File: src/rtl/dpu_pkg.sv
// Shared types and encoding constants for the DPU instruction sequencer.
package dpu_pkg;

  localparam int unsigned PC_W_DEF = 8;
  localparam int unsigned IW       = 16;
  localparam int unsigned TGT_W    = 8;

  // Instruction field positions (LSB of each field)
  localparam int unsigned BIT_CLASS = 15;
  localparam int unsigned CTL_LSB   = 13;
  localparam int unsigned N_LSB     = 12;
  localparam int unsigned MASK_LSB  = 9;
  localparam int unsigned A_LSB     = 8;
  localparam int unsigned B_LSB     = 4;
  localparam int unsigned R_LSB     = 0;
  localparam int unsigned TGT_LSB   = 0;

  localparam logic [1:0] CTL_BCC  = 2'b00;
  localparam logic [1:0] CTL_JMP  = 2'b01;
  localparam logic [1:0] CTL_HALT = 2'b10;
  localparam logic [1:0] CTL_KSTB = 2'b11;

  typedef enum logic [2:0] {
    ST_IDLE,
    ST_FETCH,
    ST_DECODE,
    ST_EXEC,
    ST_CCCAP,
    ST_KSTB
  } state_t;

  typedef struct packed {
    logic             is_alu;
    logic [1:0]       ctl;
    logic [2:0]       n;
    logic [3:0]       a;
    logic [3:0]       b;
    logic [3:0]       r;
    logic [3:0]       mask;
    logic [TGT_W-1:0] target;
  } instr_t;

endpackage

File: src/rtl/dpu_sequencer_if.sv
// Sequencer-to-memory/DPU bus: master is the sequencer, slave is imem + DPU.
interface dpu_sequencer_if
  import dpu_pkg::*;
#(
  parameter int unsigned PC_W = PC_W_DEF
) ();

  logic            imem_rd;
  logic [PC_W-1:0] imem_addr;
  logic [IW-1:0]   imem_data;
  logic [3:0]      abus;
  logic [3:0]      bbus;
  logic [3:0]      rbus;
  logic [2:0]      n;
  logic            alu_issue;
  logic [3:0]      cc;
  logic            k_strobe;

  modport master (
    output imem_rd, imem_addr, abus, bbus, rbus, n, alu_issue, k_strobe,
    input  imem_data, cc
  );

  modport slave (
    input  imem_rd, imem_addr, abus, bbus, rbus, n, alu_issue, k_strobe,
    output imem_data, cc
  );

endinterface

File: src/rtl/dpu_instr_decode.sv
// Combinational field extractor for a 16-bit microinstruction.
module dpu_instr_decode
  import dpu_pkg::*;
(
  input  logic [IW-1:0] instr_i,
  output instr_t        fields_o
);

  always_comb begin
    fields_o.is_alu = ~instr_i[BIT_CLASS];
    fields_o.ctl    = instr_i[CTL_LSB  +: 2];
    fields_o.n      = instr_i[N_LSB    +: 3];
    fields_o.a      = instr_i[A_LSB    +: 4];
    fields_o.b      = instr_i[B_LSB    +: 4];
    fields_o.r      = instr_i[R_LSB    +: 4];
    fields_o.mask   = instr_i[MASK_LSB +: 4];
    fields_o.target = instr_i[TGT_LSB  +: TGT_W];
  end

endmodule

File: src/rtl/dpu_sequencer.sv
// Microinstruction sequencer: fetch/decode/issue ALU ops to the DPU, branch on cc.
module dpu_sequencer
  import dpu_pkg::*;
#(
  parameter int unsigned PC_W = PC_W_DEF
) (
  input  logic            clk,
  input  logic            rst_n,
  input  logic            start,
  input  logic [PC_W-1:0] start_addr,
  output logic            busy,
  output logic            done,
  dpu_sequencer_if.master bus
);

  state_t          state_q, state_d;
  logic [PC_W-1:0] pc_q, pc_d;
  logic [IW-1:0]   ir_q, ir_d;
  logic [3:0]      cc_q, cc_d;
  logic [3:0]      abus_q, abus_d, bbus_q, bbus_d, rbus_q, rbus_d;
  logic [2:0]      n_q, n_d;
  logic            busy_q, busy_d, done_q, done_d;
  logic            imem_rd_q, imem_rd_d, alu_issue_q, alu_issue_d, k_strobe_q, k_strobe_d;
  logic [PC_W-1:0] imem_addr_q, imem_addr_d;

  instr_t          fld;
  logic [PC_W-1:0] pc_inc;
  logic [PC_W-1:0] br_pc;
  logic            taken;

  // Decode the word being latched so DECODE can act in the same cycle
  dpu_instr_decode u_decode (
    .instr_i  (ir_d),
    .fields_o (fld)
  );

  assign pc_inc = pc_q + PC_W'(1);
  assign taken  = (fld.ctl == CTL_JMP) || ((cc_q & fld.mask) != 4'd0);
  assign br_pc  = taken ? PC_W'(fld.target) : pc_inc;

  always_comb begin
    state_d     = state_q;
    pc_d        = pc_q;
    ir_d        = ir_q;
    cc_d        = cc_q;
    abus_d      = abus_q;
    bbus_d      = bbus_q;
    rbus_d      = rbus_q;
    n_d         = n_q;
    busy_d      = busy_q;
    done_d      = 1'b0;
    imem_rd_d   = 1'b0;
    imem_addr_d = imem_addr_q;
    alu_issue_d = 1'b0;
    k_strobe_d  = 1'b0;

    // Strobes are set on entry to their state so they are registered outputs
    unique case (state_q)
      ST_IDLE: begin
        if (start) begin
          pc_d        = start_addr;
          imem_rd_d   = 1'b1;
          imem_addr_d = start_addr;
          busy_d      = 1'b1;
          state_d     = ST_FETCH;
        end
      end
      ST_FETCH: state_d = ST_DECODE;
      ST_DECODE: begin
        ir_d = bus.imem_data;
        if (fld.is_alu) begin
          abus_d      = fld.a;
          bbus_d      = fld.b;
          rbus_d      = fld.r;
          n_d         = fld.n;
          alu_issue_d = 1'b1;
          state_d     = ST_EXEC;
        end else begin
          unique case (fld.ctl)
            CTL_BCC, CTL_JMP: begin
              pc_d        = br_pc;
              imem_rd_d   = 1'b1;
              imem_addr_d = br_pc;
              state_d     = ST_FETCH;
            end
            CTL_KSTB: begin
              pc_d       = pc_inc;
              k_strobe_d = 1'b1;
              state_d    = ST_KSTB;
            end
            default: begin
              done_d  = 1'b1;
              busy_d  = 1'b0;
              state_d = ST_IDLE;
            end
          endcase
        end
      end
      ST_EXEC: state_d = ST_CCCAP;
      ST_CCCAP: begin
        cc_d        = bus.cc;
        pc_d        = pc_inc;
        imem_rd_d   = 1'b1;
        imem_addr_d = pc_inc;
        state_d     = ST_FETCH;
      end
      ST_KSTB: begin
        imem_rd_d   = 1'b1;
        imem_addr_d = pc_q;
        state_d     = ST_FETCH;
      end
      default: state_d = ST_IDLE;
    endcase
  end

  always_ff @(posedge clk or negedge rst_n) begin
    if (!rst_n) begin
      state_q     <= ST_IDLE;
      pc_q        <= '0;
      ir_q        <= '0;
      cc_q        <= '0;
      abus_q      <= '0;
      bbus_q      <= '0;
      rbus_q      <= '0;
      n_q         <= '0;
      busy_q      <= 1'b0;
      done_q      <= 1'b0;
      imem_rd_q   <= 1'b0;
      imem_addr_q <= '0;
      alu_issue_q <= 1'b0;
      k_strobe_q  <= 1'b0;
    end else begin
      state_q     <= state_d;
      pc_q        <= pc_d;
      ir_q        <= ir_d;
      cc_q        <= cc_d;
      abus_q      <= abus_d;
      bbus_q      <= bbus_d;
      rbus_q      <= rbus_d;
      n_q         <= n_d;
      busy_q      <= busy_d;
      done_q      <= done_d;
      imem_rd_q   <= imem_rd_d;
      imem_addr_q <= imem_addr_d;
      alu_issue_q <= alu_issue_d;
      k_strobe_q  <= k_strobe_d;
    end
  end

  assign busy          = busy_q;
  assign done          = done_q;
  assign bus.imem_rd   = imem_rd_q;
  assign bus.imem_addr = imem_addr_q;
  assign bus.abus      = abus_q;
  assign bus.bbus      = bbus_q;
  assign bus.rbus      = rbus_q;
  assign bus.n         = n_q;
  assign bus.alu_issue = alu_issue_q;
  assign bus.k_strobe  = k_strobe_q;

endmodule

File: src/flat_wrapper.sv
// flat-port wrapper written by rule: the top's interface ports become plain ports
module dpu_sequencer_flat import dpu_pkg::*;
#(
  parameter int unsigned PC_W = PC_W_DEF
)
  (clk, rst_n, start, start_addr, busy, done, bus_imem_rd, bus_imem_addr, bus_abus, bus_bbus, bus_rbus, bus_n, bus_alu_issue, bus_k_strobe, bus_imem_data, bus_cc);
  dpu_sequencer_if #(.PC_W(PC_W)) bus_i ();
  input  logic clk;
  input  logic rst_n;
  input  logic start;
  input  logic [PC_W-1:0] start_addr;
  output logic busy;
  output logic done;
  output wire logic [$bits(bus_i.imem_rd)-1:0] bus_imem_rd;
  output wire logic [$bits(bus_i.imem_addr)-1:0] bus_imem_addr;
  output wire logic [$bits(bus_i.abus)-1:0] bus_abus;
  output wire logic [$bits(bus_i.bbus)-1:0] bus_bbus;
  output wire logic [$bits(bus_i.rbus)-1:0] bus_rbus;
  output wire logic [$bits(bus_i.n)-1:0] bus_n;
  output wire logic [$bits(bus_i.alu_issue)-1:0] bus_alu_issue;
  output wire logic [$bits(bus_i.k_strobe)-1:0] bus_k_strobe;
  input wire logic [$bits(bus_i.imem_data)-1:0] bus_imem_data;
  input wire logic [$bits(bus_i.cc)-1:0] bus_cc;
  assign bus_imem_rd = bus_i.imem_rd;
  assign bus_imem_addr = bus_i.imem_addr;
  assign bus_abus = bus_i.abus;
  assign bus_bbus = bus_i.bbus;
  assign bus_rbus = bus_i.rbus;
  assign bus_n = bus_i.n;
  assign bus_alu_issue = bus_i.alu_issue;
  assign bus_k_strobe = bus_i.k_strobe;
  assign bus_i.imem_data = bus_imem_data;
  assign bus_i.cc = bus_cc;
  dpu_sequencer #(.PC_W(PC_W)) u_core (.clk(clk), .rst_n(rst_n), .start(start), .start_addr(start_addr), .busy(busy), .done(done), .bus(bus_i));
endmodule
File: config.mk
export PLATFORM = asap7
export DESIGN_NAME = dpu_sequencer_flat
export DESIGN_NICKNAME = d
export VERILOG_FILES = /design/src/rtl/dpu_pkg.sv /design/src/rtl/dpu_sequencer_if.sv /design/src/rtl/dpu_instr_decode.sv /design/src/rtl/dpu_sequencer.sv /design/src/flat_wrapper.sv
export SDC_FILE = /design/constraint.sdc
export NUM_CORES = 1
export LEC_CHECK = 0
export BUFFER_PORTS_ARGS = -buffer_cell BUFx3_ASAP7_75t_R
export CAP_MARGIN = 20
export CELL_PAD_IN_SITES_DETAIL_PLACEMENT = 0
export CELL_PAD_IN_SITES_GLOBAL_PLACEMENT = 1
export CORE_MARGIN = 1.2
export CORE_UTILIZATION = 45
export CORNER = TC
export DETAILED_ROUTE_END_ITERATION = 12
export GPL_ROUTABILITY_DRIVEN = 1
export PLACE_DENSITY = 0.76
export SLEW_MARGIN = 20
export SYNTH_ARGS = -nofsm -noshare
export SYNTH_HDL_FRONTEND = slang
export SYNTH_HIERARCHICAL = 1
export SYNTH_MINIMUM_KEEP_SIZE = 0
export SYNTH_SLANG_ARGS = --single-unit
File: constraint.sdc
# times in ps, capacitances in fF
create_clock -name clk -period 650 [get_ports clk]
set_input_delay 65 -clock clk [delete_from_list [all_inputs] [get_ports clk]]
set_output_delay 65 -clock clk [all_outputs]
set_load 5 [all_outputs]
After elaboration in Yosys (flattened, before gate mapping) --
Cells that the tools add are included.
Storage, ports and cells: bits in registers 59, input bits 31, output and inout bits 28, logic and storage cells 72
Cells by class: $add $sub $neg 1, equal/unequal tests 12, mux-type cells 29, bitwise logic cells 2, reductions and logical operators 14
Operators with widths (count):
- 8-bit 2-to-1 mux | 5
- 8-bit one-hot mux with 4 select lines | 1
- 8-bit one-hot mux with 3 select lines | 1
- 16-bit 2-to-1 mux | 1
- 8-bit one-hot mux with 2 select lines | 1
- 3-bit one-hot mux with 5 select lines | 1
- 1-bit 2-to-1 mux | 14
- 4-bit AND reduction | 3
- 8-bit by 1-bit adder with 8-bit output, second input constant | 1
- 4-bit nonzero test | 2
- 3-bit by 2-bit == test with 1-bit output, second input constant | 2
- 3-bit == test, second input constant | 2
- 3-bit 2-to-1 mux | 2
- 3-bit one-hot mux with 2 select lines | 1
- 4-bit bitwise AND | 1
- 2-bit by 1-bit inequality test with 1-bit output, second input constant | 2
- 2-bit inequality test, second input constant | 2
- 2-bit OR reduction | 2
- 3-bit by 1-bit == test with 1-bit output, second input constant | 1
- 3-bit zero test | 1
- 3-bit by 1-bit inequality test with 1-bit output, second input constant | 1
- 1-bit one-hot mux with 3 select lines | 1
- 3-bit nonzero test | 1
- 3-bit OR reduction | 1
- other kinds (8) | 8

Depth between registers and ports, before layout --
Gate-level depths: netlist of the first run.
word-level depth 9, mapped depth 13, depth with buffers taken out 11

Hierarchy --
Netlist of the first run, hierarchy kept.
By module, submodules not included:
- dpu_sequencer | times used 1, cells each 373, area an instance 51.861 um^2
- dpu_instr_decode | times used 1, cells each 30, area an instance 2.187 um^2

Worst setup path after synthesis of the first run --
Ideal clock, no wire load.
path kind register to register, from register u_core.state_q[1], to register u_core.imem_addr_q[3], in the netlist u_core/bus.imem_addr[3], library setup time 20.0 ps, data arrival time 456.4 ps, slack 173.6 ps, stages on the path, launching flop included 13, path buffers 5, period minus slack after synthesis 476.4 ps, path through DFFASRHQNx1 BUFx2 OR3x1 BUFx2 BUFx2 OA21x2 BUFx2 INVx1 AO22x1 BUFx2 OA21x2 OA21x2 OA31x2
Between the ends: elaborated cells between the ends (all ways) 20
RTL lines:
- start: declaration | RTL line dpu_sequencer.sv:16 | state_t state_q, state_d;
- start signal: assignment | RTL line dpu_sequencer.sv:133 | state_q <= state_d;
- 3-bit by 2-bit == test with 1-bit output (*) | RTL line dpu_sequencer.sv:58 | unique case (state_q)
- 16-bit 2-to-1 mux (*) | RTL line dpu_sequencer.sv:58
- via u_core.ir_d[14] | RTL line dpu_sequencer.sv:18 | logic [IW-1:0] ir_q, ir_d;
- 2-bit by 1-bit == test with 1-bit output | RTL line dpu_sequencer.sv:38, dpu_sequencer.sv:79
- 1-bit logical OR | RTL line dpu_sequencer.sv:38 | assign taken = (fld.ctl == CTL_JMP) || ((cc_q & fld.mask) != 4'd0);
- 8-bit 2-to-1 mux | RTL line dpu_sequencer.sv:39 | assign br_pc = taken ? PC_W'(fld.target) : pc_inc;
- 8-bit 2-to-1 mux | RTL line dpu_sequencer.sv:79 | unique case (fld.ctl)
- 8-bit 2-to-1 mux | RTL line dpu_sequencer.sv:71 | if (fld.is_alu) begin
- 8-bit one-hot mux with 4 select lines | RTL line dpu_sequencer.sv:58
- end signal: assignment | RTL line dpu_sequencer.sv:144 | imem_addr_q <= imem_addr_d;
- end: declaration | RTL line dpu_sequencer.sv:24 | logic [PC_W-1:0] imem_addr_q, imem_addr_d;
Mark *: on every way through the listed nets, which the timed path passes. The rest lies on a longest branch. The select of a mux whose other input is x is not followed. A chain may end at the register's enable or synchronous reset.

Worst setup path after layout of the first run --
from register u_core.state_q[0], to register u_core.pc_q[6]
Between the ends: cells in the longest elaborated chain, start to end 9, elaborated cells between the ends (all ways) 20
RTL lines:
- 3-bit by 2-bit == test with 1-bit output | RTL line dpu_sequencer.sv:58
- 16-bit 2-to-1 mux | RTL line dpu_sequencer.sv:58
- via u_core.ir_d[10] | RTL line dpu_sequencer.sv:18
- 4-bit bitwise AND | RTL line dpu_sequencer.sv:38
- 4-bit nonzero test | RTL line dpu_sequencer.sv:38
- 1-bit logical OR | RTL line dpu_sequencer.sv:38
- 8-bit 2-to-1 mux | RTL line dpu_sequencer.sv:39
- 8-bit one-hot mux with 2 select lines | RTL line dpu_sequencer.sv:79
- 8-bit 2-to-1 mux | RTL line dpu_sequencer.sv:71
- 8-bit one-hot mux with 3 select lines | RTL line dpu_sequencer.sv:58
- end signal: assignment | RTL line dpu_sequencer.sv:134 | pc_q <= pc_d;
- end: declaration | RTL line dpu_sequencer.sv:17 | logic [PC_W-1:0] pc_q, pc_d;
The timed path passes the listed nets, and every way through them passes these cells. The select of a mux whose other input is x is not followed.

==> Implementation_results.wiki, run 1 <==
{| class="wikitable"
! Metric !! Value
|-
| FP Rows || 40
|-
| Net switching power of the design || ~0.38 mW
|-
| Largest net degree at the start of global routing || 60
|-
| Number of nets in the finished design || 516
|-
| Final antenna-violating net count || 0
|-
| Die Height || 13.4 microns
|-
| Final HPWL from detailed placement || approximately 860 microns
|-
| Cell at the root of the clock tree || BUFx4_ASAP7_75t_R
|-
| Slowest Stage Delay on Critical Path || 72 ps
|-
| Insertion delay to the later sink of the worst-skew pair || around 61 ps
|-
| Total of cells resized after clock tree synthesis || 0
|-
| Via count normalized by instance count || around 7
|-
| Layout Area Growth over Synthesis || 15.2%
|-
| Setup repair after global routing missed its margin || false
|-
| Number of clock buffers inserted by TritonCTS || 9
|-
| Global placement routability congestion || roughly 0.57
|-
| Remaining DRCs || 0
|-
| Grt total ovfl || 0
|-
| Layout cell share with drive strength beyond 1 || 0.343
|-
| Initial core utilization || 0.459
|-
| Number of top-level pins || just under 60
|-
| Critical path class || flip-flop to flip-flop
|-
| Kind of cell with the highest combined delay on the critical path || compound AO/OA/AOI/OAI gates
|-
| Total count of max-transition violations in the final report || 0
|-
| Fin. Hold Viols || 0
|-
| Tightest Pin Transition || a little over 200 ps
|-
| Yosys reg bits || 59
|-
| DIE AREA || between 150 and 200 sq um
|-
| Gate count of the mapped netlist || approximately 400
|-
| Power Internal || approximately 0.46 mW
|-
| Final period util || 0.730
|-
| Std-Cell Core Area || about 120 sq um
|-
| Count of buffering cells on the critical path with inverters included || 2
|-
| Syn_area_per_cell || about 0.13 sq um
|-
| Final setup skew || between 3 and 4 ps
|-
| GRT Resource Usage Total || 0.0828
|-
| Post-detailed-route wirelength per cell || 2.10 microns
|-
| Number of global-route vias before repair || 3679
|-
| Sort of element at the start of the critical path || flip-flop
|-
| IO buf count || 58
|-
| Switching part of the total || 0.451
|-
| CTS Buffer Depth || 2
|-
| Share of Yosys cell area claimed by the top area cell type || 0.414
|-
| Required time of the critical path || 692 ps
|-
| Final total negative setup slack || 0 ps
|-
| Hold-fix buffers, CTS || 0
|-
| Arrival @ worst endpoint || approximately 520 ps
|-
| Status || finished, final reports clean
|-
| Iter 0 DRT Violations || 114
|-
| Register-to-register path setup slack || 175 ps
|-
| Seq/Total Area, Yosys || 0.414
|-
| Power share of the clock group || 0.096
|-
| Critical path cell sequence || INVx1 -> OR3x1 -> BUFx3 -> NAND2x1 -> OA21x2 -> AO22x1 -> OAI21x1 -> OA211x2 -> AOI22x1
|-
| Clock period minus worst slack || roughly 470 ps
|-
| Number of clock sinks seen by CTS || 59
|-
| Clock transition at path regs || 21 ps
|-
| TritonCTS clock tree || built
|-
| Most area-hungry cell type in the Yosys netlist || DFFASRHQNx1_ASAP7_75t_R
|-
| Headroom to the max-slew limit || 0.365
|-
| Yosys warning total || 34
|-
| Areal power density over the cells || about 13000 mW/mm^2
|-
| Synthesized area || around 54 sq um
|-
| Postcts setup bufs || 0
|-
| TritonRoute pass-1 iters || 3
|-
| Post-Route WL || around 1.2 mm
|-
| Number of failing setup endpoints in the final timing report || 0
|-
| Depth of the CTS H-tree || 3
|-
| Leakage power || about 42 nW
|-
| First-pass GRT wire length || approximately 1.9 mm
|-
| Reported max-cap violation count || 0
|-
| Post-layout utilization of the core || 0.529
|-
| Netlist cell types || slightly above 40
|-
| Flop pwr share || 0.259
|-
| Top area cells in the synthesized netlist || DFFASRHQNx1_ASAP7_75t_R 41%, AO21x1_ASAP7_75t_R 7.0%, BUFx2_ASAP7_75t_R 6.5%
|-
| Maximum VDD drop || between 4 and 5 mV
|-
| Kind of end point of the critical path || flip-flop
|-
| Total via count after detailed routing || about 4000
|-
| # diodes || 0
|-
| Portion of total power attributed to combinational logic || 0.644
|-
| Worst min path class || input port to asynchronous set/reset pin
|-
| Library cell contributing the largest single delay on the critical path || OR3x1_ASAP7_75t_R
|-
| Critical path peak fanout || 23
|-
| Max Clk Rate || 2.11 GHz
|-
| Die Width || between 10 and 15 microns
|}
==> cell usage after synthesis (all sizes together) <==
cell       count
AOI21          3
XNOR2          6
AOI22          4
AO22           4
OA222          1
NOR3           1
BUF           51
AND4           5
AO21          43
OR3           13
OA211         11
OA31           1
OA33           2
DFFASRHQN     59
AO222          1
OR5            1
XOR2           2
OAI21          6
NOR2          12
INV           51
OR2            3
NAND2         26
AOI221         1
AND2          19
OA21          30
OR4            3
AND3          21
AO31           2
OA22           5
TIEHI          1
AOI211         1
AO211          1
AO221         10
OAI22          2
AO32           1
==> registers in the layout, indices dropped and copies added, names as in the netlist, 3 cells and up <==
| name | count |
|---|---|
| u_core/bus.abus | 4 |
| u_core/bus.bbus | 4 |
| u_core/bus.imem_addr | 8 |
| u_core/bus.n | 3 |
| u_core/bus.rbus | 4 |
| u_core/cc_q | 4 |
| u_core/ir_q | 16 |
| u_core/pc_q | 8 |
| u_core/state_q | 3 |
==> stage by stage <==
stage	hold WS, ps	worst slack (ps)	std cells	instance area (sq um)	total power, mW
floorplan	43.8	174	461	56.6	0.706
global placement	57.1	190	554	60.6	0.749
detailed placement	58.7	179	554	60.6	0.752
CTS	23.7	179	570	62.3	0.831
global route	21.2	157	570	62.3	0.863
finish	24.1	175	570	62.3	0.831
==> per-layer routing <==
layer	track usage	wire, microns
M2	0.195	477
M3	0.160	574
M4	0.0204	98
M5	0.0304	45
M6	0	0
M7	0	0
==> cell usage in the layout (no fill, tap or decap), types with 2 or more instances in the layout <==
master,n
AO22x1_ASAP7_75t_R,4
AOI22x1_ASAP7_75t_R,4
XNOR2x2_ASAP7_75t_R,6
OR2x2_ASAP7_75t_R,3
AO31x2_ASAP7_75t_R,2
AND4x1_ASAP7_75t_R,5
BUFx4_ASAP7_75t_R,9
DFFASRHQNx1_ASAP7_75t_R,59
OAI21x1_ASAP7_75t_R,6
INVx2_ASAP7_75t_R,2
INVx1_ASAP7_75t_R,48
XOR2x2_ASAP7_75t_R,2
NOR2x1_ASAP7_75t_R,12
OAI22x1_ASAP7_75t_R,2
NAND2x1_ASAP7_75t_R,26
OA21x2_ASAP7_75t_R,30
AND3x1_ASAP7_75t_R,21
OA211x2_ASAP7_75t_R,11
AOI21x1_ASAP7_75t_R,3
AO21x1_ASAP7_75t_R,43
OA22x2_ASAP7_75t_R,5
AND2x2_ASAP7_75t_R,18
TIEHIx1_ASAP7_75t_R,59
OR3x1_ASAP7_75t_R,13
BUFx8_ASAP7_75t_R,2
OR4x1_ASAP7_75t_R,3
OA33x2_ASAP7_75t_R,2
INVx3_ASAP7_75t_R,5
AO221x1_ASAP7_75t_R,9
BUFx3_ASAP7_75t_R,64
==> area by class of cell <==
class                           instances  area, sq um
Fill cell                             655         55.5
Multi-Input combinational cell        241         25.5
Sequential cell                        59         22.4
Timing Repair Buffer                   64         5.60
Tie cell                               59         2.58
Tap cell                               80         2.33
Inverter                               51         2.29
Clock buffer                           12         1.34
Clock inverter                          4        0.292
==> logic make-up (layout without fill, tap and decap cells) <==
family | count (synthesis) | in the layout | synth area share
AOI/OAI and AO/OA | 129 | 129 | 0.274
DFF | 59 | 59 | 0.414
other | 1 | 59 | 0.000809
buffers and inverters | 102 | 131 | 0.114
and+or+nand+nor | 104 | 104 | 0.173
xor gates and xnor gates | 8 | 8 | 0.0237
==> power groups by stage <==
| stage | sequential, mW | combinational [mW] | clock (mW) |
|---|---|---|---|
| finish | 0.215 | 0.535 | 0.0802 |
| global route | 0.219 | 0.559 | 0.0846 |
| CTS | 0.216 | 0.535 | 0.0809 |
| detailed placement | 0.219 | 0.533 | 0 |
| global placement | 0.218 | 0.530 | 0 |
| floorplan | 0.211 | 0.495 | 0 |
==> worst paths after layout <==
path,startpoint,end,cells past startpoint
min,rst_n,u_core/bus.alu_issue,1
max in group asynchronous,rst_n,u_core/bus.imem_addr[5],1
max reg2reg,u_core/state_q[0],u_core/pc_q[6],9
max,u_core/state_q[0],u_core/pc_q[6],9
min reg2reg,u_core/bus.imem_addr[4],u_core/bus.imem_addr[4],1
min in group clk,bus_imem_data[8],u_core/ir_q[8],2
Note: power is estimated with default switching activity, not from simulation.
==> inputs of run 2 (changes only) <==
Clock period 650 ps to 453 ps, I/O delays scaled along.
==> run 2 against run 1 <==
Against the previous run:
- flip-flop and latch count is the same
- clock skew increased by 0.56 ps
- combinational power grew 46%
- worst setup slack worse by 130 ps
- utilization grew 0.47 points
==> Implementation_results.wiki, run 2 (synthesized netlist as in run 1, its figures left out) <==
{| class="wikitable"
! Metric !! Value
|-
| Number of inserted filler cells in the final layout || 663 (was 655)
|-
| Total count of max-transition violations in the final report || 0 (unchanged)
|-
| Kind of end point of the critical path || flip-flop (unchanged)
|-
| Number of flip-flops in the largest register || 16 (unchanged)
|-
| Setup repair after global routing missed its margin || false (unchanged)
|-
| Final period util || 0.910 (was 0.730)
|-
| Number of global-route vias before repair || 3558 (was 3679)
|-
| Most common cell after layout, fill and taps aside || BUFx3_ASAP7_75t_R (unchanged)
|-
| Depth of the CTS H-tree || 3 (unchanged)
|-
| End of the worst register-to-register path || u_core/pc_q[1] (was u_core/pc_q[6])
|-
| Post-layout utilization of the core || 0.533 (was 0.529)
|-
| DIE AREA || 178 sq um (unchanged)
|-
| Layout Area Growth over Synthesis || 16.2% (was 15.2%)
|-
| Register-to-register path setup slack || 41 ps (was 175 ps)
|-
| Number of top-level pins || 59 (unchanged)
|-
| Total via count after detailed routing || 4078 (was 3964)
|-
| Detail Route M4 WL || 106 microns (was 98 microns)
|-
| Std-Cell Core Area || 118 sq um (unchanged)
|-
| TritonRoute pass-1 iters || 4 (was 3)
|-
| Reported max-cap violation count || 0 (unchanged)
|-
| Insertion delay to the later sink of the worst-skew pair || 61 ps (about the same)
|-
| Max Clk Rate || 2.43 GHz (was 2.11 GHz)
|-
| Maximum VDD drop || 7.33 mV (was 4.68 mV)
|-
| Fin. Hold Viols || 0 (unchanged)
|-
| Number of clock buffers inserted by TritonCTS || 9 (unchanged)
|-
| Number of clock sinks seen by CTS || 59 (unchanged)
|-
| Die Width || 13.4 microns (unchanged)
|-
| TritonCTS clock tree || built (unchanged)
|-
| Iter 0 DRT Violations || 124 (was 114)
|-
| Final total negative setup slack || 0 ps (unchanged)
|-
| First-pass GRT wire length || 1.91 mm (was 1.89 mm)
|-
| Cell at the root of the clock tree || BUFx4_ASAP7_75t_R (unchanged)
|-
| Register with the most flip-flops || u_core/ir_q (unchanged)
|-
| Final setup skew || 3.99 ps (was 3.43 ps)
|-
| Setup slack at placement || 48.3 ps (was 179 ps)
|-
| Switching part of the total || 0.447 (was 0.451)
|-
| GRT Resource Usage Total || 0.0843 (was 0.0828)
|-
| Arrival @ worst endpoint || 456 ps (was 517 ps)
|-
| Number of cells after detailed placement || 559 (was 554)
|-
| Global placement routability congestion || 0.568 (was 0.570)
|-
| Flop pwr share || 0.256 (was 0.259)
|-
| Worst reg2reg path depth || 9 (unchanged)
|-
| Headroom to the max-slew limit || 0.364 (was 0.365)
|-
| Number of failing setup endpoints in the final timing report || 0 (unchanged)
|-
| Largest net degree at the start of global routing || 60 (unchanged)
|-
| Power share of the clock group || 0.102 (was 0.096)
|-
| Status || finished, final reports clean (unchanged)
|-
| Postcts setup bufs || 0 (unchanged)
|-
| Via count normalized by instance count || 7.10 (was 6.95)
|-
| Total of cells resized after clock tree synthesis || 0 (unchanged)
|-
| Sort of element at the start of the critical path || flip-flop (unchanged)
|-
| FP Rows || 40 (unchanged)
|-
| Final instance count without filler cells || 574 (was 570)
|-
| Critical path peak fanout || 16 (was 23)
|-
| Die Height || 13.4 microns (unchanged)
|-
| Critical path class || flip-flop to flip-flop (unchanged)
|-
| Grt total ovfl || 0 (unchanged)
|-
| Termination of the worst setup path || u_core/pc_q[1] (was u_core/pc_q[6])
|-
| CTS Buffer Depth || 2 (unchanged)
|-
| Remaining DRCs || 0 (unchanged)
|-
| Clock period minus worst slack || 412 ps (was 475 ps)
|-
| Beginning of the worst register-to-register path || u_core/state_q[2] (was u_core/state_q[0])
|-
| Required time of the critical path || 497 ps (was 692 ps)
|-
| Final antenna-violating net count || 0 (unchanged)
|-
| Tightest Pin Transition || 204 ps (was 203 ps)
|-
| Crit path setup slack, layout || 40.9 ps (was 175 ps)
|-
| Final HPWL from detailed placement || 882 microns (was 864 microns)
|-
| Number of nets in the finished design || 521 (was 516)
|-
| Timing startpoint of the critical path || u_core/state_q[2] (was u_core/state_q[0])
|-
| Commonest cells after routing, fill and taps aside || 69 x BUFx3_ASAP7_75t_R, 59 x DFFASRHQNx1_ASAP7_75t_R, 59 x TIEHIx1_ASAP7_75t_R, 48 x INVx1_ASAP7_75t_R, 43 x AO21x1_ASAP7_75t_R (was 64 x BUFx3_ASAP7_75t_R, 59 x DFFASRHQNx1_ASAP7_75t_R, 59 x TIEHIx1_ASAP7_75t_R, 48 x INVx1_ASAP7_75t_R, 43 x AO21x1_ASAP7_75t_R)
|-
| Length of routed M3 wiring || 608 microns (was 574 microns)
|-
| Areal power density over the cells || 19300 mW/mm^2 (was 13300 mW/mm^2)
|-
| # diodes || 0 (unchanged)
|-
| Leakage power || 43.2 nW (was 42.3 nW)
|-
| Net switching power of the design || 0.542 mW (was 0.375 mW)
|-
| Layout cell share with drive strength beyond 1 || 0.350 (was 0.343)
|-
| Hold-fix buffers, CTS || 0 (unchanged)
|-
| Clock transition at path regs || 21 ps (about the same)
|-
| IO buf count || 58 (unchanged)
|-
| Wire length on M2 || 482 microns (was 477 microns)
|-
| Post-detailed-route wirelength per cell || 2.14 microns (was 2.10 microns)
|-
| Post-Route WL || 1.23 mm (was 1.20 mm)
|-
| Power Internal || 0.671 mW (was 0.456 mW)
|-
| Portion of total power attributed to combinational logic || 0.643 (was 0.644)
|-
| Worst min path class || input port to flip-flop (was input port to asynchronous set/reset pin)
|-
| Initial core utilization || 0.459 (unchanged)
|}
[run 2: metal layers]
metal	vias up	GRT usage	share of wire
M3	270	0.164	0.49
M5	2	0.0228	0.027
M2	2290	0.199	0.39
M7	-	0	0
M1	1473	-	-
M4	43	0.0257	0.086
M6	0	0	0
[run 2: worst max-delay path: stages (launching register included)]
cell and delay, ps:
DFFASRHQNx1_ASAP7_75t_R 66, INVx2_ASAP7_75t_R 22, OR3x1_ASAP7_75t_R 62, BUFx3_ASAP7_75t_R 44
NAND2x1_ASAP7_75t_R 11, OA21x2_ASAP7_75t_R 22, AO222x2_ASAP7_75t_R 66, OAI21x1_ASAP7_75t_R 44
AO21x1_ASAP7_75t_R 28, AO221x1_ASAP7_75t_R 24
[run 2: how the worst min path moves through the flow]
stage	from	endpoint	slack, ps	cells after the start
floorplan	rst_n	u_core/bus.abus[0]	24	0
global placement	u_core/bus.imem_addr[4]	u_core/bus.imem_addr[4]	58	1
detailed placement	u_core/bus.imem_addr[4]	u_core/bus.imem_addr[4]	59	1
CTS	bus_imem_data[8]	u_core/ir_q[8]	3	2
global route	bus_imem_data[8]	u_core/ir_q[8]	1	2
finish	bus_imem_data[8]	u_core/ir_q[8]	5	2
[run 2: final cells by class]
| type | count | area, sq um | area share |
|---|---|---|---|
| Clock buffer | 12 | 1.50 | 0.0239 |
| Clock inverter | 3 | 0.233 | 0.00371 |
| Inverter | 51 | 2.29 | 0.0364 |
| Multi-Input combinational cell | 241 | 25.5 | 0.406 |
| Sequential cell | 59 | 22.4 | 0.356 |
| Tap cell | 80 | 2.33 | 0.0371 |
| Tie cell | 59 | 2.58 | 0.0411 |
| Timing Repair Buffer | 69 | 6.04 | 0.0961 |
[run 2: power by group through the flow]
stage,Clock [mW],Combinational (mW),Sequential [mW]
3_3_place_gp,0,0.773,0.314
3_5_place_dp,0,0.775,0.314
4_1_cts,0.124,0.778,0.310
5_1_grt,0.129,0.813,0.314
2_1_floorplan,0,0.713,0.303
6_report,0.123,0.780,0.310
[run 2: metrics by stage]
step / area [sq um] / hold slack, ps / power, mW
floorplan: 56.6 / 24.1 / 1.02
global placement: 61.1 / 57.6 / 1.09
detailed placement: 61.1 / 59.0 / 1.09
CTS: 62.8 / 3.42 / 1.21
global route: 62.8 / 1.31 / 1.26
finish: 62.8 / 4.57 / 1.21
==> inputs of run 3 (changes only) <==
Settings changed: ABC_AREA set to 1.
==> run 3 against run 2 <==
Against the previous run:
- critical path depth increased by 3
- register-to-register slack worse by 23 ps
- sequential power is 3% lower
- power about the same
- clock power rose by 7%
- via count is 8.8% lower
- flip-flop and latch count is the same
- design area increased by 1.2%
- critical endpoint is now u_core/bus.imem_addr[0]
==> Implementation_results.wiki, run 3 <==
{| class="wikitable"
! Metric !! Value
|-
| Top-count cell post-synth || DFFASRHQNx1_ASAP7_75t_R (unchanged)
|-
| Die Width || 13.4 microns (about the same)
|-
| Most common cell after layout, fill and taps aside || BUFx3_ASAP7_75t_R (unchanged)
|-
| Number of failing setup endpoints in the final timing report || 0 (unchanged)
|-
| Die Height || 13.4 microns (about the same)
|-
| Syn_area_per_cell || 0.131 sq um (was 0.134 sq um)
|-
| Register with the most flip-flops || u_core/ir_q (unchanged)
|-
| Post-detailed-route wirelength per cell || 1.84 microns (was 2.14 microns)
|-
| Post-layout utilization of the core || 0.537 (was 0.533)
|-
| Sort of element at the start of the critical path || flip-flop (unchanged)
|-
| First-pass GRT wire length || 1.73 mm (was 1.91 mm)
|-
| Netlist cell types || 26 (was 41)
|-
| Slowest Stage Delay on Critical Path || 87 ps (was 66 ps)
|-
| Worst min path class || input port to flip-flop (unchanged)
|-
| Insertion delay to the later sink of the worst-skew pair || 61 ps (about the same)
|-
| Postcts setup bufs || 0 (unchanged)
|-
| Maximum VDD drop || 9.05 mV (was 7.33 mV)
|-
| Required time of the critical path || 496 ps (was 497 ps)
|-
| TritonRoute pass-1 iters || 3 (was 4)
|-
| Number of clock sinks seen by CTS || 59 (unchanged)
|-
| Cell at the root of the clock tree || BUFx4_ASAP7_75t_R (unchanged)
|-
| Status || finished, final reports clean (unchanged)
|-
| Clock period minus worst slack || 435 ps (was 412 ps)
|-
| Area of all placed cells without fillers || 63.6 sq um (was 62.8 sq um)
|-
| Proportion of register bits with asynchronous set or reset after synthesis || 1.00 (unchanged)
|-
| Flop pwr share || 0.248 (was 0.256)
|-
| End of the worst register-to-register path || u_core/bus.imem_addr[0] (was u_core/pc_q[1])
|-
| Depth of the CTS H-tree || 3 (unchanged)
|-
| Crit path setup slack, layout || 18.4 ps (was 40.9 ps)
|-
| Net switching power of the design || 0.600 mW (was 0.542 mW)
|-
| Grt total ovfl || 0 (unchanged)
|-
| GRT Resource Usage Total || 0.0764 (was 0.0843)
|-
| Areal power density over the cells || 19100 mW/mm^2 (was 19300 mW/mm^2)
|-
| Number of clock buffers inserted by TritonCTS || 9 (unchanged)
|-
| Timing startpoint of the critical path || u_core/state_q[0] (was u_core/state_q[2])
|-
| Std-Cell Core Area || 118 sq um (about the same)
|-
| Initial core utilization || 0.461 (was 0.459)
|-
| Top area cells in the synthesized netlist || DFFASRHQNx1_ASAP7_75t_R 41%, NOR2x1_ASAP7_75t_R 6.9%, AOI21x1_ASAP7_75t_R 6.8% (was DFFASRHQNx1_ASAP7_75t_R 41%, AO21x1_ASAP7_75t_R 7.0%, BUFx2_ASAP7_75t_R 6.5%)
|-
| Most area-hungry cell type in the Yosys netlist || DFFASRHQNx1_ASAP7_75t_R (unchanged)
|-
| Synthesized area || 54.6 sq um (was 54.0 sq um)
|-
| Register-to-register path setup slack || 18 ps (was 41 ps)
|-
| Post-synth top flop || DFFASRHQNx1_ASAP7_75t_R (unchanged)
|-
| Yosys warning total || 34 (unchanged)
|-
| FP Rows || 40 (unchanged)
|-
| Portion of total power attributed to combinational logic || 0.644 (was 0.643)
|-
| Leakage power || 42.0 nW (was 43.2 nW)
|-
| Layout Area Growth over Synthesis || 16.5% (was 16.2%)
|-
| Via count normalized by instance count || 6.32 (was 7.10)
|-
| Seq/Total Area, Yosys || 0.410 (was 0.414)
|-
| DIE AREA || 180 sq um (was 178 sq um)
|-
| CTS Buffer Depth || 2 (unchanged)
|-
| Clock transition at path regs || 22 ps (was 21 ps)
|-
| Setup slack at placement || 23.5 ps (was 48.3 ps)
|-
| Tightest Pin Transition || 189 ps (was 204 ps)
|-
| Gate count of the mapped netlist || 418 (was 403)
|-
| Hold-fix buffers, CTS || 1 (was 0)
|-
| Global placement routability congestion || 0.580 (was 0.568)
|-
| Switching part of the total || 0.495 (was 0.447)
|-
| Number of top-level pins || 59 (unchanged)
|-
| Commonest cells after routing, fill and taps aside || 61 x BUFx3_ASAP7_75t_R, 59 x DFFASRHQNx1_ASAP7_75t_R, 59 x TIEHIx1_ASAP7_75t_R, 47 x INVx1_ASAP7_75t_R (was 69 x BUFx3_ASAP7_75t_R, 59 x DFFASRHQNx1_ASAP7_75t_R, 59 x TIEHIx1_ASAP7_75t_R, 48 x INVx1_ASAP7_75t_R, 43 x AO21x1_ASAP7_75t_R)
|-
| Final setup skew || 3.66 ps (was 3.99 ps)
|-
| Share of Yosys cell area claimed by the top area cell type || 0.410 (was 0.414)
|-
| Number of inserted filler cells in the final layout || 668 (was 663)
|-
| Final total negative setup slack || 0 ps (unchanged)
|-
| Number of global-route vias before repair || 3429 (was 3558)
|-
| Fin. Hold Viols || 0 (unchanged)
|-
| Total count of max-transition violations in the final report || 0 (unchanged)
|-
| Kind of end point of the critical path || flip-flop (unchanged)
|-
| Headroom to the max-slew limit || 0.411 (was 0.364)
|-
| Number of flip-flops in the largest register || 16 (unchanged)
|-
| Number of nets in the finished design || 536 (was 521)
|-
| Remaining DRCs || 0 (unchanged)
|-
| Placed Instance Area || 61.6 sq um (was 61.1 sq um)
|-
| Power Internal || 0.612 mW (was 0.671 mW)
|-
| Largest net degree at the start of global routing || 60 (unchanged)
|-
| Final period util || 0.959 (was 0.910)
|-
| IO buf count || 58 (unchanged)
|-
| Final HPWL from detailed placement || 822 microns (was 882 microns)
|-
| Ranking of synthesized cells by instance count || 59 x DFFASRHQNx1_ASAP7_75t_R, 48 x INVx1_ASAP7_75t_R, 43 x NOR2x1_ASAP7_75t_R (was 59 x DFFASRHQNx1_ASAP7_75t_R, 48 x BUFx2_ASAP7_75t_R, 48 x INVx1_ASAP7_75t_R)
|-
| Critical path class || flip-flop to flip-flop (unchanged)
|-
| Total of cells resized after clock tree synthesis || 0 (unchanged)
|-
| TritonCTS clock tree || built (unchanged)
|-
| Library cell contributing the largest single delay on the critical path || DFFASRHQNx1_ASAP7_75t_R (unchanged)
|-
| Overall power after layout || 1.21 mW (about the same)
|-
| Arrival @ worst endpoint || 477 ps (was 456 ps)
|-
| Yosys reg bits || 59 (unchanged)
|-
| Beginning of the worst register-to-register path || u_core/state_q[0] (was u_core/state_q[2])
|-
| Power share of the clock group || 0.108 (was 0.102)
|-
| Worst reg2reg path depth || 12 (was 9)
|-
| # diodes || 0 (unchanged)
|-
| Termination of the worst setup path || u_core/bus.imem_addr[0] (was u_core/pc_q[1])
|-
| Critical path cell sequence || NAND2x2 -> NOR2x2 -> BUFx6f -> NOR2x1 -> AO21x1 -> INVx1 -> OAI21x1 -> INVx2 -> NAND2x2 -> NOR2x1 -> OR3x1 -> AOI21x1 (was INVx2 -> OR3x1 -> BUFx3 -> NAND2x1 -> OA21x2 -> AO222x2 -> OAI21x1 -> AO21x1 -> AO221x1)
|-
| Setup repair after global routing missed its margin || false (unchanged)
|-
| Reported max-cap violation count || 0 (unchanged)
|-
| Critical path peak fanout || 42 (was 16)
|-
| Final antenna-violating net count || 0 (unchanged)
|-
| Total via count after detailed routing || 3721 (was 4078)
|-
| Iter 0 DRT Violations || 34 (was 124)
|-
| Max Clk Rate || 2.30 GHz (was 2.43 GHz)
|-
| Post-Route WL || 1.09 mm (was 1.23 mm)
|-
| Layout cell share with drive strength beyond 1 || 0.242 (was 0.350)
|}
==> run 3: cell types whose count changed in the layout (fill, tap and decap cells not counted), moves of 9 or more <==
cell,delta
OR3x1_ASAP7_75t_R,-10
OAI21x1_ASAP7_75t_R,+13
AOI21x1_ASAP7_75t_R,+29
NOR2x1_ASAP7_75t_R,+30
AND3x1_ASAP7_75t_R,+12
OA21x2_ASAP7_75t_R,-25
OA211x2_ASAP7_75t_R,-11
AO221x1_ASAP7_75t_R,-9
==> run 3: per-layer routing <==
layer	vias up	track usage	wire length, microns
M1	1431	-	-
M2	2090	0.177	453
M3	160	0.148	523
M4	40	0.0225	70
M5	0	0.0271	37
M6	0	0	0
M7	-	0	0
==> run 3: final cells by class <==
cell class                      instances  area [sq um]  share of cell area
Multi-Input combinational cell        262          26.5               0.417
Clock inverter                          2         0.175             0.00275
Inverter                               51          2.38              0.0374
Tap cell                               80          2.33              0.0367
Sequential cell                        59          22.4               0.352
Timing Repair Buffer                   63          5.55              0.0874
Tie cell                               59          2.58              0.0406
Clock buffer                           13          1.71              0.0268
==> run 3: metrics by stage <==
step	cells	hold slack, ps
after global routing	589	1.58
after floorplan	476	24.1
after global placement	573	69.0
after detailed placement	573	69.0
after CTS	589	3.75
final	589	4.85
==> run 3: cell families (layout without fill, tap and decap cells) <==
| group | Yosys count | count (layout) | share of synthesized area |
|---|---|---|---|
| other | 1 | 59 | 0.000801 |
| XOR/XNOR | 4 | 4 | 0.0118 |
| buffers and inverters | 96 | 129 | 0.107 |
| AND/OR/NAND/NOR | 155 | 155 | 0.269 |
| AO/OA/AOI/OAI | 103 | 103 | 0.202 |
| flip-flops | 59 | 59 | 0.410 |
==> run 3: worst min-delay path by stage <==
stage	start	end	cells past startpoint
6_report	bus_imem_data[8]	u_core/ir_q[8]	2
4_1_cts	bus_imem_data[8]	u_core/ir_q[8]	2
5_1_grt	bus_imem_data[8]	u_core/ir_q[8]	2
3_5_place_dp	bus_cc[0]	u_core/cc_q[0]	2
2_1_floorplan	rst_n	u_core/bus.abus[0]	0
3_3_place_gp	bus_cc[0]	u_core/cc_q[0]	2
==> run 3: power by group through the flow <==
stage / combinational (mW) / clock (mW) / sequential [mW]
after floorplan: 0.732 / 0 / 0.298
after global placement: 0.778 / 0 / 0.304
after detailed placement: 0.783 / 0 / 0.305
after CTS: 0.785 / 0.133 / 0.301
after global routing: 0.822 / 0.139 / 0.305
final: 0.781 / 0.131 / 0.300
==> run 3: critical path: cells and delay by family, from the launching register on <==
kind	cells	cell delay (ps)
AND/OR/NAND/NOR	6	160
flip-flops	1	87
AO/OA/AOI/OAI	3	77
buffers and inverters	3	77
